===== config.mk =====
export PLATFORM = asap7
export DESIGN_NAME = if_fetch_stage
export DESIGN_NICKNAME = d
export VERILOG_FILES = /design/src/rtl/if_fetch_stage.sv
export SDC_FILE = /design/constraint.sdc
export NUM_CORES = 1
export LEC_CHECK = 0
export BUFFER_PORTS_ARGS = -buffer_cell BUFx2_ASAP7_75t_R
export CAP_MARGIN = 40
export CELL_PAD_IN_SITES_DETAIL_PLACEMENT = 0
export CELL_PAD_IN_SITES_GLOBAL_PLACEMENT = 1
export CORE_MARGIN = 0.75
export CORE_UTILIZATION = 40
export CORNER = TC
export DETAILED_ROUTE_END_ITERATION = 16
export PLACE_DENSITY = 0.92
export SYNTH_ARGS = -nofsm -noshare
export SYNTH_HDL_FRONTEND = slang
export SYNTH_SLANG_ARGS = --single-unit
export TNS_END_PERCENT = 50

===== constraint.sdc =====
# times in ps, capacitances in fF
create_clock -name clk -period 360 [get_ports clk]
set_clock_uncertainty 15 [all_clocks]
set_input_delay 36 -clock clk [delete_from_list [all_inputs] [get_ports clk]]
set_output_delay 36 -clock clk [all_outputs]
set_load 3 [all_outputs]

===== src/rtl/if_fetch_stage.sv =====
// if_fetch_stage
//   Instruction-fetch stage. Owns the PC, drives a combinational-read
//   instruction memory (byte array, big-endian word read) and loads the
//   IF/ID latch consumed by decode. Decode stalls freeze the PC and IF/ID.
//   A taken branch from EX redirects the PC and puts one bubble in IF/ID.
//
// Ports
//   clk            clock, all state updates on the rising edge
//   reset_n        synchronous active-low reset
//   stall          hazard stall from decode (hold PC and IF/ID)
//   branch_taken   taken branch/BL resolved in EX (redirect PC)
//   branch_target  byte address of the redirect
//   imem_data      word returned by instruction memory
//   imem_en        instruction memory enable (low only in BOOT)
//   imem_addr      word-aligned fetch address, modulo IMEM_BYTES
//   if_id_instr    latched instruction to decode
//   if_id_pc4      latched PC+4 of that instruction (BL link value)
//   if_id_valid    1 = real instruction, 0 = bubble
//   misalign       one-cycle pulse after a redirect whose target[1:0] != 0
//
// Optional build macro
//   FETCH_PERF_CNT_EN  adds fetch_count / stall_count performance counters.
//
// state | meaning
// ------+--------------------------------------------------------------
// BOOT  | single cycle after reset release, no fetch, IF/ID holds bubble
// RUN   | fetching one instruction per cycle
// STALL | decode requested a hold, PC and IF/ID frozen

module if_fetch_stage #(
  parameter logic [31:0] RESET_PC   = 32'h0000_0000,
  parameter int          IMEM_BYTES = 256,
  parameter logic [31:0] NOP_WORD   = 32'h0000_0000
) (
  input  logic        clk,
  input  logic        reset_n,
  input  logic        stall,
  input  logic        branch_taken,
  input  logic [31:0] branch_target,
  input  logic [31:0] imem_data,
  output logic        imem_en,
  output logic [31:0] imem_addr,
  output logic [31:0] if_id_instr,
  output logic [31:0] if_id_pc4,
  output logic        if_id_valid,
  output logic        misalign
`ifdef FETCH_PERF_CNT_EN
  ,
  output logic [31:0] fetch_count,
  output logic [31:0] stall_count
`endif
);

  typedef enum logic [1:0] {
    BOOT  = 2'd0,
    RUN   = 2'd1,
    STALL = 2'd2
  } state_t;

  localparam logic [31:0] IMEM_SIZE = 32'(IMEM_BYTES);

  state_t      state;
  logic [31:0] pc;
  logic [31:0] pc_plus4;

  // pc+4 wraps naturally at 2^32.
  assign pc_plus4  = pc + 32'd4;
  assign imem_addr = {pc[31:2], 2'b00} % IMEM_SIZE;
  assign imem_en   = (state != BOOT);

  always_ff @(posedge clk) begin
    if (!reset_n) begin
      state       <= BOOT;
      pc          <= RESET_PC;
      if_id_instr <= NOP_WORD;
      if_id_pc4   <= 32'd0;
      if_id_valid <= 1'b0;
      misalign    <= 1'b0;
`ifdef FETCH_PERF_CNT_EN
      fetch_count <= 32'd0;
      stall_count <= 32'd0;
`endif
    end else begin
      misalign <= 1'b0;
      case (state)
        BOOT: begin
          state <= RUN;
        end
        RUN, STALL: begin
          // Branch beats stall: the instruction held in decode is on the
          // wrong path anyway, so it is replaced by a bubble.
          if (branch_taken) begin
            pc          <= {branch_target[31:2], 2'b00};
            if_id_instr <= NOP_WORD;
            if_id_pc4   <= 32'd0;
            if_id_valid <= 1'b0;
            misalign    <= |branch_target[1:0];
            state       <= RUN;
          end else if (stall) begin
            state <= STALL;
`ifdef FETCH_PERF_CNT_EN
            stall_count <= stall_count + 32'd1;
`endif
          end else begin
            if_id_instr <= imem_data;
            if_id_pc4   <= pc_plus4;
            if_id_valid <= 1'b1;
            pc          <= pc_plus4;
            state       <= RUN;
`ifdef FETCH_PERF_CNT_EN
            fetch_count <= fetch_count + 32'd1;
`endif
          end
        end
        default: begin
          state <= BOOT;
        end
      endcase
    end
  end

endmodule

# --- Yosys cells after proc, flatten, opt, wreduce, memory -nomap -nowiden ---
# Cells that the tools add are included.
totals:
  out_inout_bits: 99
  register_bits: 100
  wordCells: 26
  in_bits: 68
op_classes:
  muxes: 10
  reduce_logical: 6
  n_eq_ne: 3
  addsub: 1
op_table:
  columns: ["op", "count"]
  rows:
  - ["32-bit two-way mux", 5]
  - ["32-bit by 3-bit adder with 32-bit output (second input constant)", 1]
  - ["2-bit two-way mux", 2]
  - ["2-bit case mux with 2 select lines", 1]
  - ["2-bit OR reduction", 2]
  - ["3-bit AND reduction", 1]
  - ["2-bit by 1-bit == test with 1-bit output (second input constant)", 1]
  - ["2-bit == test (second input constant)", 1]
  - ["2-bit zero test", 1]
  - ["1-bit two-way mux", 2]
  - ["2-bit by 1-bit != test with 1-bit output (second input constant)", 1]
  - ["2-bit AND reduction", 1]
  - ["2-bit nonzero test", 1]

# --- Longest topological paths before layout ---
# Gate-level depths: netlist (run 1).
logic_depth:
  ltp_word: 3
  ltp_mapped: 7
  mapped_depth_nobuf: 5

# --- Worst setup path before layout (run 1) ---
# No wires, ideal clock.
synth_timing:
  kind: "register -> register"
  start: "register pc[2]"
  end: "register pc[29]"
  setup_slack_ps: 41.3
  setup_ps: 20.1
  n_path_buf: 1
  path_stages_with_launch: 7
  t_arrival_ps: 283.6
  synth_period_minus_slack_ps: 318.7
  path_cell_list: "DFFHQNx1 OR5x1 BUFx3 OR5x1 OAI21x1 OA21x2 OA211x2"
synth_between:
  elab_chain_len: 3
synth_rtl:
  columns: ["element", "line_no", "text"]
  rows:
  - ["start, declared", "63", "logic [31:0] pc;"]
  - ["start signal, assigned", "93", "pc <= {branch_target[31:2], 2'b00};"]
  - ["start signal, assigned", "108", "pc <= pc_plus4;"]
  - ["32-bit by 3-bit adder with 32-bit output", "67", "assign pc_plus4 = pc + 32'd4;"]
  - ["32-bit two-way mux", "99", "end else if (stall) begin"]
  - ["32-bit two-way mux", "92", "if (branch_taken) begin"]
# No other way between the ends. The select of a mux whose other input is x is not followed.
# A chain may end at the register's enable or synchronous reset.

# --- Final worst setup path (run 1) ---
layout_timing:
  start: "register pc[6]"
  end: "register if_id_pc4[19]"
layout_between:
  elab_chain_len: 3
layout_rtl:
  columns: ["element", "line_no", "text"]
  rows:
  - ["32-bit by 3-bit adder with 32-bit output", "67", null]
  - ["32-bit two-way mux", "99", null]
  - ["32-bit two-way mux", "92", null]
  - ["end signal, assigned", "106", "if_id_pc4 <= pc_plus4;"]
  - ["end, declared", "44", "output logic [31:0] if_id_pc4,"]
# No other way between the ends. The select of a mux whose other input is x is not followed.

==> results of run 1 <==
## worst max-delay path by stage
stage,startpoint,endpoint,slack [ps],cells after the start
after floorplan,pc[2],pc[29],41,6
after global placement,pc[6],if_id_pc4[21],30,5
after detailed placement,pc[6],if_id_pc4[19],23,6
after CTS,pc[6],if_id_pc4[19],19,6
after global routing,pc[6],if_id_pc4[19],8,6
final,pc[6],if_id_pc4[19],15,6
## routing by layer
metal  track usage (%)  up-vias  part of all wire [%]
M7                   0        -                     0
M6                   0        0                     0
M5                2.45        2                   3.2
M4                3.85       76                    13
M3                20.2      549                    48
M2                22.0     3167                    36
M1                   -     2391                     -
## power by group through the flow
stage               Clock, mW  Sequential [mW]  Combinational [mW]
finish                  0.213            0.357               0.166
global route            0.226            0.358               0.173
CTS                     0.216            0.357               0.163
detailed placement          0            0.370               0.145
global placement            0            0.370               0.145
floorplan                   0            0.370               0.113
## flip-flops by register name (all words and copies together), names as in the netlist
register / cells
if_id_instr: 32
state: 2
pc: 30
misalign: 1
if_id_pc4: 31
if_id_valid: 1
## worst min-delay path, delay by kind of cell
kind                   cells  cell delay (ps)
buffers and inverters      3               53
AND/OR/NAND/NOR            1               16
## kinds of logic (layout without fill, tap and decap cells)
logic type / count (synthesis) / count (layout)
AO/OA/AOI/OAI: 166 / 166
adder cells (fa/ha/maj): 1 / 1
other: 1 / 26
buffers and inverters: 156 / 357
XOR/XNOR: 3 / 3
flip-flops: 97 / 97
AND/OR/NAND/NOR: 148 / 148
## cells in the mapped netlist
| cell | instances | share of area, % |
|---|---|---|
| AND2x2 | 28 | 3.5 |
| AND3x1 | 17 | 2.1 |
| AND4x1 | 7 | 1.0 |
| AO21x1 | 33 | 4.1 |
| AO221x1 | 2 | 0.42 |
| AO32x1 | 44 | 7.3 |
| AOI211x1 | 4 | 1.0 |
| AOI21x1 | 6 | 1.0 |
| AOI221x1 | 3 | 0.87 |
| BUFx2 | 73 | 7.6 |
| BUFx3 | 3 | 0.37 |
| DFFHQNx1 | 97 | 40 |
| INVx1 | 80 | 5.0 |
| MAJx2 | 1 | 0.19 |
| NAND2x1 | 32 | 4.0 |
| NAND3x1 | 1 | 0.23 |
| NOR2x1 | 6 | 0.75 |
| NOR3x1 | 1 | 0.23 |
| OA211x2 | 32 | 5.3 |
| OA21x2 | 30 | 4.4 |
| OAI21x1 | 12 | 2.0 |
| OR2x2 | 10 | 1.2 |
| OR3x1 | 17 | 2.1 |
| OR4x1 | 25 | 3.6 |
| OR5x1 | 4 | 0.66 |
| TIELOx1 | 1 | 0.062 |
| XOR2x2 | 3 | 0.69 |
## repair_timing
item                      4_1_cts  5_1_grt
hold endpoints to repair       57        5
hold buffers                   93        5
resized for setup               0        0
## final cells by class
type,count,area share [%]
clock buffers,12,1.85
clock inverters,4,0.949
inverters,80,3.86
multi-input cells,318,36.2
flip-flops and latches,97,31.2
well taps,96,3.09
tie cells,26,1.26
repair buffers,261,21.6
## per-stage QoR
step           util [%]  worst slack (ps)
6_report           52.8              15.2
5_1_grt            52.8              7.53
4_1_cts            52.6              19.3
3_5_place_dp       47.2              23.3
3_3_place_gp       47.2              30.5
2_1_floorplan         -              41.3
==> results.py, run 1 <==
metrics = {
    "status": {
        "status": "complete, no violations",
    },
    "detailed_routing": {
        "route.detailed.drc": 0,
        "dr.pass1.iters": 3,
        "final_antenna_net_count": 0,
        "via_count": 6185,
        "wl_per_cell_um": 1.98,
        "wl_m4_um": 230,
        "via_per_inst": 6.92,
        "wl_m2_um": 633,
        "drt_iter0_drc": 144,
        "m3_wirelength_um": 846,
        "drt-total-wl_um": 1770,
    },
    "critical_path": {
        "timing.rr.start": "pc[6]",
        "worstPathArrival_ps": 397,
        "slowest_stage": "OR5x1",
        "crit_path_end_kind": "flip-flop",
        "crit_buf_inv": 1,
        "reg2reg_slack_ps": 15,
        "crit_chain": "OR5x1, OR3x1, BUFx3, OR2x2, OA211x2, OA21x2",
        "crit_required_ps": 413,
        "start_kind": "flip-flop",
        "r2r_end": "if_id_pc4[19]",
        "crit_fanout": 10,
        "path_class": "flip-flop to flip-flop",
        "max_stage_delay_ps": 78,
        "r2r_cells": 6,
        "critical_path.top_delay_family": "simple AND/OR/NAND/NOR gates",
    },
    "final_layout": {
        "regArea_um2": 28.3,
        "drive_above_1_share_pct": 47.7,
        "fin_area_um2": 90.6,
        "layout_commonest_cell": "BUFx2",
        "final_cell_mix": "238 x BUFx2, 97 x DFFHQNx1, 80 x INVx1, 44 x AO32x1, 33 x AO21x1",
        "final_nets": 861,
        "antenna_cells": 0,
        "final_cell_count_no_fill": 894,
        "multi_input_area_um2": 32.8,
        "nFillCells": 823,
        "syn_to_final_growth_pct": 29.0,
    },
    "pwr": {
        "clkPwrFrac_pct": 29.0,
        "intPower_mw": 0.521,
        "power.leakage_nw": 80.3,
        "combPwrFrac_pct": 22.5,
        "power_density_mw_per_mm2": 8120,
        "pwr-share-seq_pct": 48.5,
        "finalPower_mw": 0.736,
        "ir_worst_vdd_uv": 2810,
        "switchingPower_mw": 0.215,
        "swShare_pct": 29.2,
    },
    "synthesis": {
        "synth_comb_area_leader": "compound AO/OA/AOI/OAI gates",
        "ys_types": 27,
        "avgSynthCellArea_um2": 0.123,
        "ys_seq_area_share_pct": 40.3,
        "syn-cell-area_um2": 70.2,
        "synth_warnings": 1,
        "synth_xor_area_share_pct": 0.685,
        "synth-compound-area-share_pct": 26.4,
        "synthCells": 572,
        "synth_fa_ha_area_share_pct": 0.187,
        "synth-seq-cells": 97,
        "yosys.area_share.simple_pct": 19.5,
    },
    "clock_tree": {
        "ctsLongestPathBuffers": 2,
        "cts_tree": "done",
        "cts.clk_slew.worst_paths_ps": 29,
        "postCtsSetupBuffers": 0,
        "htree_levels": 3,
        "numCtsBuffers": 9,
        "cts_sinks": 97,
        "insertion_delay_ps": 68,
        "cts_root_buf": "BUFx4",
    },
    "min_path": {
        "holdPathEnd": "state[1]",
        "hold_class": "input pin to flip-flop",
        "hold_depth": 4,
        "min-delay-start": "stall",
    },
    "timing": {
        "worst_pin_slew_ps": 140,
        "slew_violations": 0,
        "setup-tns-final_ps": 0,
        "hold_viol_final": 0,
        "setup_violations": 0,
        "finalCriticalPeriod_ps": 345,
        "grt_setup_unrepaired": "false",
        "whs_ps": 4.91,
        "timing.slew.headroom_pct": 56.2,
        "max_freq_mhz": 2900,
        "post-route-period-util_pct": 95.8,
    },
    "flow_run": {
        "maxCapViolCount": 0,
    },
    "floorplan": {
        "core_area_um2": 171,
        "io_pins": 167,
        "die_y_um": 14.7,
        "rows": 48,
        "die_w_um": 14.7,
        "floorplan.initialDensity_pct": 41.0,
        "die-area_um2": 218,
    },
    "global_routing": {
        "grt_pass1_wl_um": 2770,
        "grt_pass1_vias": 5662,
        "grtUsageTotal_pct": 9.96,
        "grt_max_degree": 59,
        "overflow": 0,
    },
    "place": {
        "place_area_um2": 80.9,
        "dp_cells": 780,
        "portBuffers": 140,
        "place_congestion": 0.591,
        "hpwlAfterDp_um": 1200,
    },
}
Note: power is estimated with default switching activity, not from simulation.
==> inputs of run 2 (changes only) <==
Settings changed: CTS_BUF_LIST from default to BUFx8_ASAP7_75t_R BUFx16f_ASAP7_75t_R.
==> run 2 against run 1 <==
Non-clock buffer count is 55 lower. Largest cell class unchanged. Critical path type unchanged. Combinational power fell by 7%. Critical path depth did not move. Sequential power hardly changed. Design area down 3.9%. Utilization fell by 2.1 points. Via count fell by 5.4%.
==> results.py, run 2 (same netlist as run 1, synthesis figures left out) <==
metrics = {
    "final_layout": {
        "top_register": "if_id_instr",
        "final_nets": 806,
        "drive_above_1_share_pct": 43.9,
        "final_cell_mix": "183 x BUFx2, 97 x DFFHQNx1, 80 x INVx1, 44 x AO32x1, 33 x AO21x1",
        "largest_reg_flops": 32,
        "top_regs": "if_id_instr (32), if_id_pc4 (31), pc (30)",
        "layout_commonest_cell": "BUFx2",
        "final_cell_count_no_fill": 839,
        "syn_to_final_growth_pct": 24.0,
        "antenna_cells": 0,
    },
    "detailed_routing": {
        "dr.pass1.iters": 4,
        "drt-total-wl_um": 1670,
        "via_per_inst": 6.97,
        "wl_per_cell_um": 1.99,
        "final_antenna_net_count": 0,
        "route.detailed.drc": 0,
        "via_count": 5852,
        "drt_iter0_drc": 144,
    },
    "timing": {
        "finalCriticalPeriod_ps": 345,
        "timing.slew.headroom_pct": 58.1,
        "setup-tns-final_ps": 0,
        "max_freq_mhz": 2900,
        "post-route-period-util_pct": 95.7,
        "grt_setup_unrepaired": "false",
        "setup_violations": 0,
        "slew_violations": 0,
        "hold_viol_final": 0,
        "worst_pin_slew_ps": 134,
    },
    "pwr": {
        "combPwrFrac_pct": 20.5,
        "pwr-share-seq_pct": 47.6,
        "clkPwrFrac_pct": 31.9,
        "intPower_mw": 0.539,
        "power_density_mw_per_mm2": 8660,
        "power.leakage_nw": 77.2,
        "swShare_pct": 28.4,
        "switchingPower_mw": 0.214,
        "ir_worst_vdd_uv": 2560,
    },
    "clock_tree": {
        "cts_root_buf": "BUFx8",
        "ctsLongestPathBuffers": 2,
        "numCtsBuffers": 9,
        "htree_levels": 3,
        "postCtsSetupBuffers": 0,
        "cts_tree": "done",
        "cts_sinks": 97,
        "insertion_delay_ps": 56,
        "cts.clk_slew.worst_paths_ps": 19,
    },
    "critical_path": {
        "reg2reg_slack_ps": 15,
        "crit_fanout": 10,
        "r2r_cells": 6,
        "r2r_end": "if_id_pc4[19]",
        "crit_path_end_kind": "flip-flop",
        "timing.rr.start": "pc[6]",
        "crit_required_ps": 398,
        "worstPathArrival_ps": 382,
        "start_kind": "flip-flop",
        "path_class": "flip-flop to flip-flop",
    },
    "min_path": {
        "hold_depth": 3,
        "holdPathEnd": "if_id_instr[18]",
        "hold_class": "input pin to flip-flop",
        "min-delay-start": "imem_data[18]",
    },
    "floorplan": {
        "die_w_um": 14.7,
        "core_area_um2": 171,
        "rows": 48,
        "die-area_um2": 218,
        "floorplan.initialDensity_pct": 41.0,
        "die_y_um": 14.7,
        "io_pins": 167,
    },
    "status": {
        "status": "complete, no violations",
    },
    "global_routing": {
        "grt_pass1_wl_um": 2560,
        "grt_max_degree": 59,
        "overflow": 0,
        "grt_pass1_vias": 5284,
        "grtUsageTotal_pct": 9.18,
    },
    "place": {
        "portBuffers": 140,
        "hpwlAfterDp_um": 1200,
        "place_congestion": 0.591,
        "dp_cells": 780,
    },
    "flow_run": {
        "maxCapViolCount": 0,
    },
}
-- run 2: cell types whose count changed in the layout (fill, tap and decap cells not counted) --
cell	delta
BUFx10	-1
BUFx16f	+1
BUFx2	-55
BUFx24	-1
BUFx4	-9
BUFx4f	-1
BUFx8	+10
INVx2	+1
-- run 2: how the worst max path moves through the flow --
stage               endpoint  slack, ps  cells after the start   from
6_report       if_id_pc4[19]         15                      6  pc[6]
4_1_cts        if_id_pc4[19]         20                      6  pc[6]
2_1_floorplan         pc[29]         41                      6  pc[2]
3_5_place_dp   if_id_pc4[19]         23                      6  pc[6]
5_1_grt        if_id_pc4[19]          7                      6  pc[6]
3_3_place_gp   if_id_pc4[21]         30                      5  pc[6]
-- run 2: metal layers --
metal  vias to the layer above  wire length [µm]  track usage (%)
M3                         494               761             17.5
M2                        2998               609             20.8
M6                           0                 0                0
M7                           -                 0                0
M1                        2281                 -                -
M5                           0                72             3.13
M4                          79               223             3.57
-- run 2: area by class of cell --
type                    instances  area (µm²)
repair buffers                206        15.5
fillers                       836        84.4
inverters                      80        3.50
flip-flops and latches         97        28.3
well taps                      96        2.80
clock inverters                 5       0.919
multi-input cells             318        32.8
tie cells                      26        1.14
clock buffers                  11        2.07
-- run 2: critical path, cell delays in order (launching register included) --
cell	delay [ps]
DFFHQNx1	61
OR5x1	78
OR3x1	63
BUFx3	36
OR2x2	26
OA211x2	35
OA21x2	25
-- run 2: stage by stage --
step | setup slack [ps] | util, % | hold WS, ps | total power, mW | cell area, µm²
detailed placement | 23.3 | 47.2 | 45.5 | 0.516 | 80.9
floorplan | 41.3 | - | 24.6 | 0.483 | 71.3
global placement | 30.5 | 47.2 | 45.3 | 0.515 | 80.9
finish | 15.3 | 50.8 | 2.36 | 0.754 | 87.0
global route | 7.37 | 50.8 | -0.550 | 0.775 | 87.0
CTS | 19.6 | 50.5 | 0.282 | 0.755 | 86.5
-- run 2: repair_timing --
item | CTS | global route
gates resized for setup | 0 | 0
hold endpoints to repair | 36 | 7
hold buffers | 36 | 7
-- run 2: power by group through the flow --
stage                     Clock (mW)  Combinational, mW  Sequential [mW]
after detailed placement           0              0.145            0.370
after floorplan                    0              0.113            0.370
final                          0.241              0.155            0.359
after global placement             0              0.145            0.370
after CTS                      0.244              0.152            0.359
after global routing           0.254              0.162            0.359
==> inputs of run 3 (changes only) <==
Settings changed: BUFFER_PORTS_ARGS -buffer_cell BUFx2_ASAP7_75t_R to default, CORE_UTILIZATION 40 to 48, DONT_BUFFER_PORTS from default to 1.
==> run 3 against run 2 <==
Sequential power about the same. Flip-flop and latch count unchanged. Power decreased by 0.35%. Maximum frequency increased by 0.22%. Clock power increased by 5%. Critical path type unchanged.
==> results.py, run 3 (same netlist as run 1, synthesis figures left out) <==
metrics = {
    "critical_path": {
        "r2r_cells": 6,
        "crit_buf_inv": 2,
        "start_kind": "flip-flop",
        "crit_chain": "XOR2x2, OA21x2, AND3x1, BUFx4f, AO32x1, BUFx2",
        "crit_path_end_kind": "flip-flop",
        "slowest_stage": "DFFHQNx1",
        "crit_required_ps": 389,
        "path_depth": 6,
        "path_class": "flip-flop to flip-flop",
        "critical_path.top_delay_family": "compound AO/OA/AOI/OAI gates",
        "crit_fanout": 32,
        "worstPathArrival_ps": 373,
        "max_stage_delay_ps": 66,
    },
    "global_routing": {
        "overflow": 0,
        "use_m3_pct": 22.3,
        "grt_max_degree": 72,
        "grt_pass1_vias": 5377,
        "grt_busiest_layer": "M2",
        "grt.m2_usage_pct": 22.8,
        "grtUsagem4_pct": 5.43,
        "grtUsageTotal_pct": 11.1,
        "grt_pass1_wl_um": 2590,
    },
    "pwr": {
        "combPwrFrac_pct": 18.4,
        "clkPwrFrac_pct": 33.8,
        "intPower_mw": 0.544,
        "power_density_mw_per_mm2": 9290,
        "ir_worst_vdd_uv": 3110,
        "swShare_pct": 27.6,
        "switchingPower_mw": 0.207,
        "pwr-share-seq_pct": 47.8,
        "power.leakage_nw": 70.3,
    },
    "clock_tree": {
        "cts_root_buf": "BUFx8",
        "numCtsBuffers": 9,
        "cts.clk_slew.worst_paths_ps": 21,
        "insertion_delay_ps": 56,
        "cts_tree": "done",
        "htree_levels": 3,
        "cts_sinks": 97,
        "postCtsSetupBuffers": 0,
        "ctsLongestPathBuffers": 2,
    },
    "timing": {
        "hold_viol_final": 0,
        "slew_violations": 0,
        "setup_violations": 0,
        "post-route-period-util_pct": 95.5,
        "setup-tns-final_ps": 0,
        "max_freq_mhz": 2910,
        "worst_pin_slew_ps": 252,
        "layout_setup_ws_ps": 16.1,
        "finalCriticalPeriod_ps": 344,
        "timing.slew.headroom_pct": 21.3,
        "grt_setup_unrepaired": "false",
    },
    "status": {
        "status": "complete, no violations",
    },
    "detailed_routing": {
        "wl_m4_um": 263,
        "wl_m2_um": 567,
        "wl_per_cell_um": 2.25,
        "via_count": 5667,
        "final_antenna_net_count": 0,
        "via_per_inst": 7.51,
        "route.detailed.drc": 0,
        "dr.pass1.iters": 4,
        "m3_wirelength_um": 788,
        "drt-total-wl_um": 1700,
        "drt_iter0_drc": 171,
    },
    "place": {
        "place_ws_ps": 27.7,
        "hpwlAfterDp_um": 1070,
        "dp_cells": 627,
        "place_congestion": 0.570,
        "portBuffers": 0,
    },
    "final_layout": {
        "antenna_cells": 0,
        "layout_commonest_cell": "BUFx2",
        "top_register": "if_id_instr",
        "drive_above_1_share_pct": 37.5,
        "largest_reg_flops": 32,
        "utilization_pct": 56.6,
        "syn_to_final_growth_pct": 15.2,
        "final_cell_mix": "112 x BUFx2, 97 x DFFHQNx1, 80 x INVx1, 44 x AO32x1, 33 x AO21x1",
        "final_nets": 730,
        "final_cell_count_no_fill": 755,
        "top_regs": "if_id_instr (32), if_id_pc4 (31), pc (30)",
    },
    "floorplan": {
        "rows": 44,
        "io_pins": 167,
        "die_y_um": 13.6,
        "die-area_um2": 185,
        "core_area_um2": 143,
        "die_w_um": 13.6,
        "floorplan.initialDensity_pct": 49.1,
    },
    "flow_run": {
        "maxCapViolCount": 0,
    },
    "min_path": {
        "hold_class": "input pin to flip-flop",
        "hold_depth": 3,
    },
}
## run 3: changes by cell type in the layout (fill, tap and decap cells not counted), sizes merged
| cell | before | now |
|---|---|---|
| BUF | 217 | 142 |
| CKINVDC | 2 | 0 |
| INV | 83 | 84 |
## run 3: metal layers
layer,up-vias,share of wire [%]
M1,2129,-
M2,2931,33
M3,515,46
M4,90,15
M5,2,4.6
M6,0,0
M7,-,0
## run 3: area by class of cell
cell class	count	area, µm²
repair buffers	130	9.89
well taps	88	2.57
clock buffers	12	2.39
tie cells	26	1.14
fillers	735	62.2
multi-input cells	318	32.8
clock inverters	4	0.335
flip-flops and latches	97	28.3
inverters	80	3.50
## run 3: worst paths after layout
| check | endpoint | slack [ps] | start |
|---|---|---|---|
| hold reg to reg | pc[21] | 61 | pc[21] |
| setup / recovery | if_id_instr[27] | 16 | state[0] |
| setup reg to reg | if_id_instr[27] | 16 | state[0] |
| hold / removal | if_id_instr[30] | 2 | imem_data[30] |
## run 3: per-stage QoR
step           instance area (µm²)  hold WS (ps)  total power, mW
5_1_grt                       80.9        0.0115            0.768
2_1_floorplan                 71.3          24.6            0.483
3_3_place_gp                  70.0          25.0            0.481
4_1_cts                       80.7        0.0352            0.750
3_5_place_dp                  70.0          25.7            0.483
6_report                      80.9          1.70            0.751
## run 3: power groups by stage
stage | combinational [mW] | sequential (mW) | clock, mW
6_report | 0.138 | 0.359 | 0.254
3_3_place_gp | 0.110 | 0.371 | 0
2_1_floorplan | 0.113 | 0.370 | 0
5_1_grt | 0.144 | 0.360 | 0.264
4_1_cts | 0.136 | 0.359 | 0.255
3_5_place_dp | 0.111 | 0.371 | 0
## run 3: worst reg2reg max path: stages, from the launching register on
cell and delay (ps):
DFFHQNx1 66, XOR2x2 56, OA21x2 32, AND3x1 53
BUFx4f 48, AO32x1 43, BUFx2 20
## run 3: repair_timing
action,in CTS,in global routing
hold buffers,109,3
endpoints found under the hold margin,88,4
setup endpoints to repair,0,2
gates resized for setup,0,1
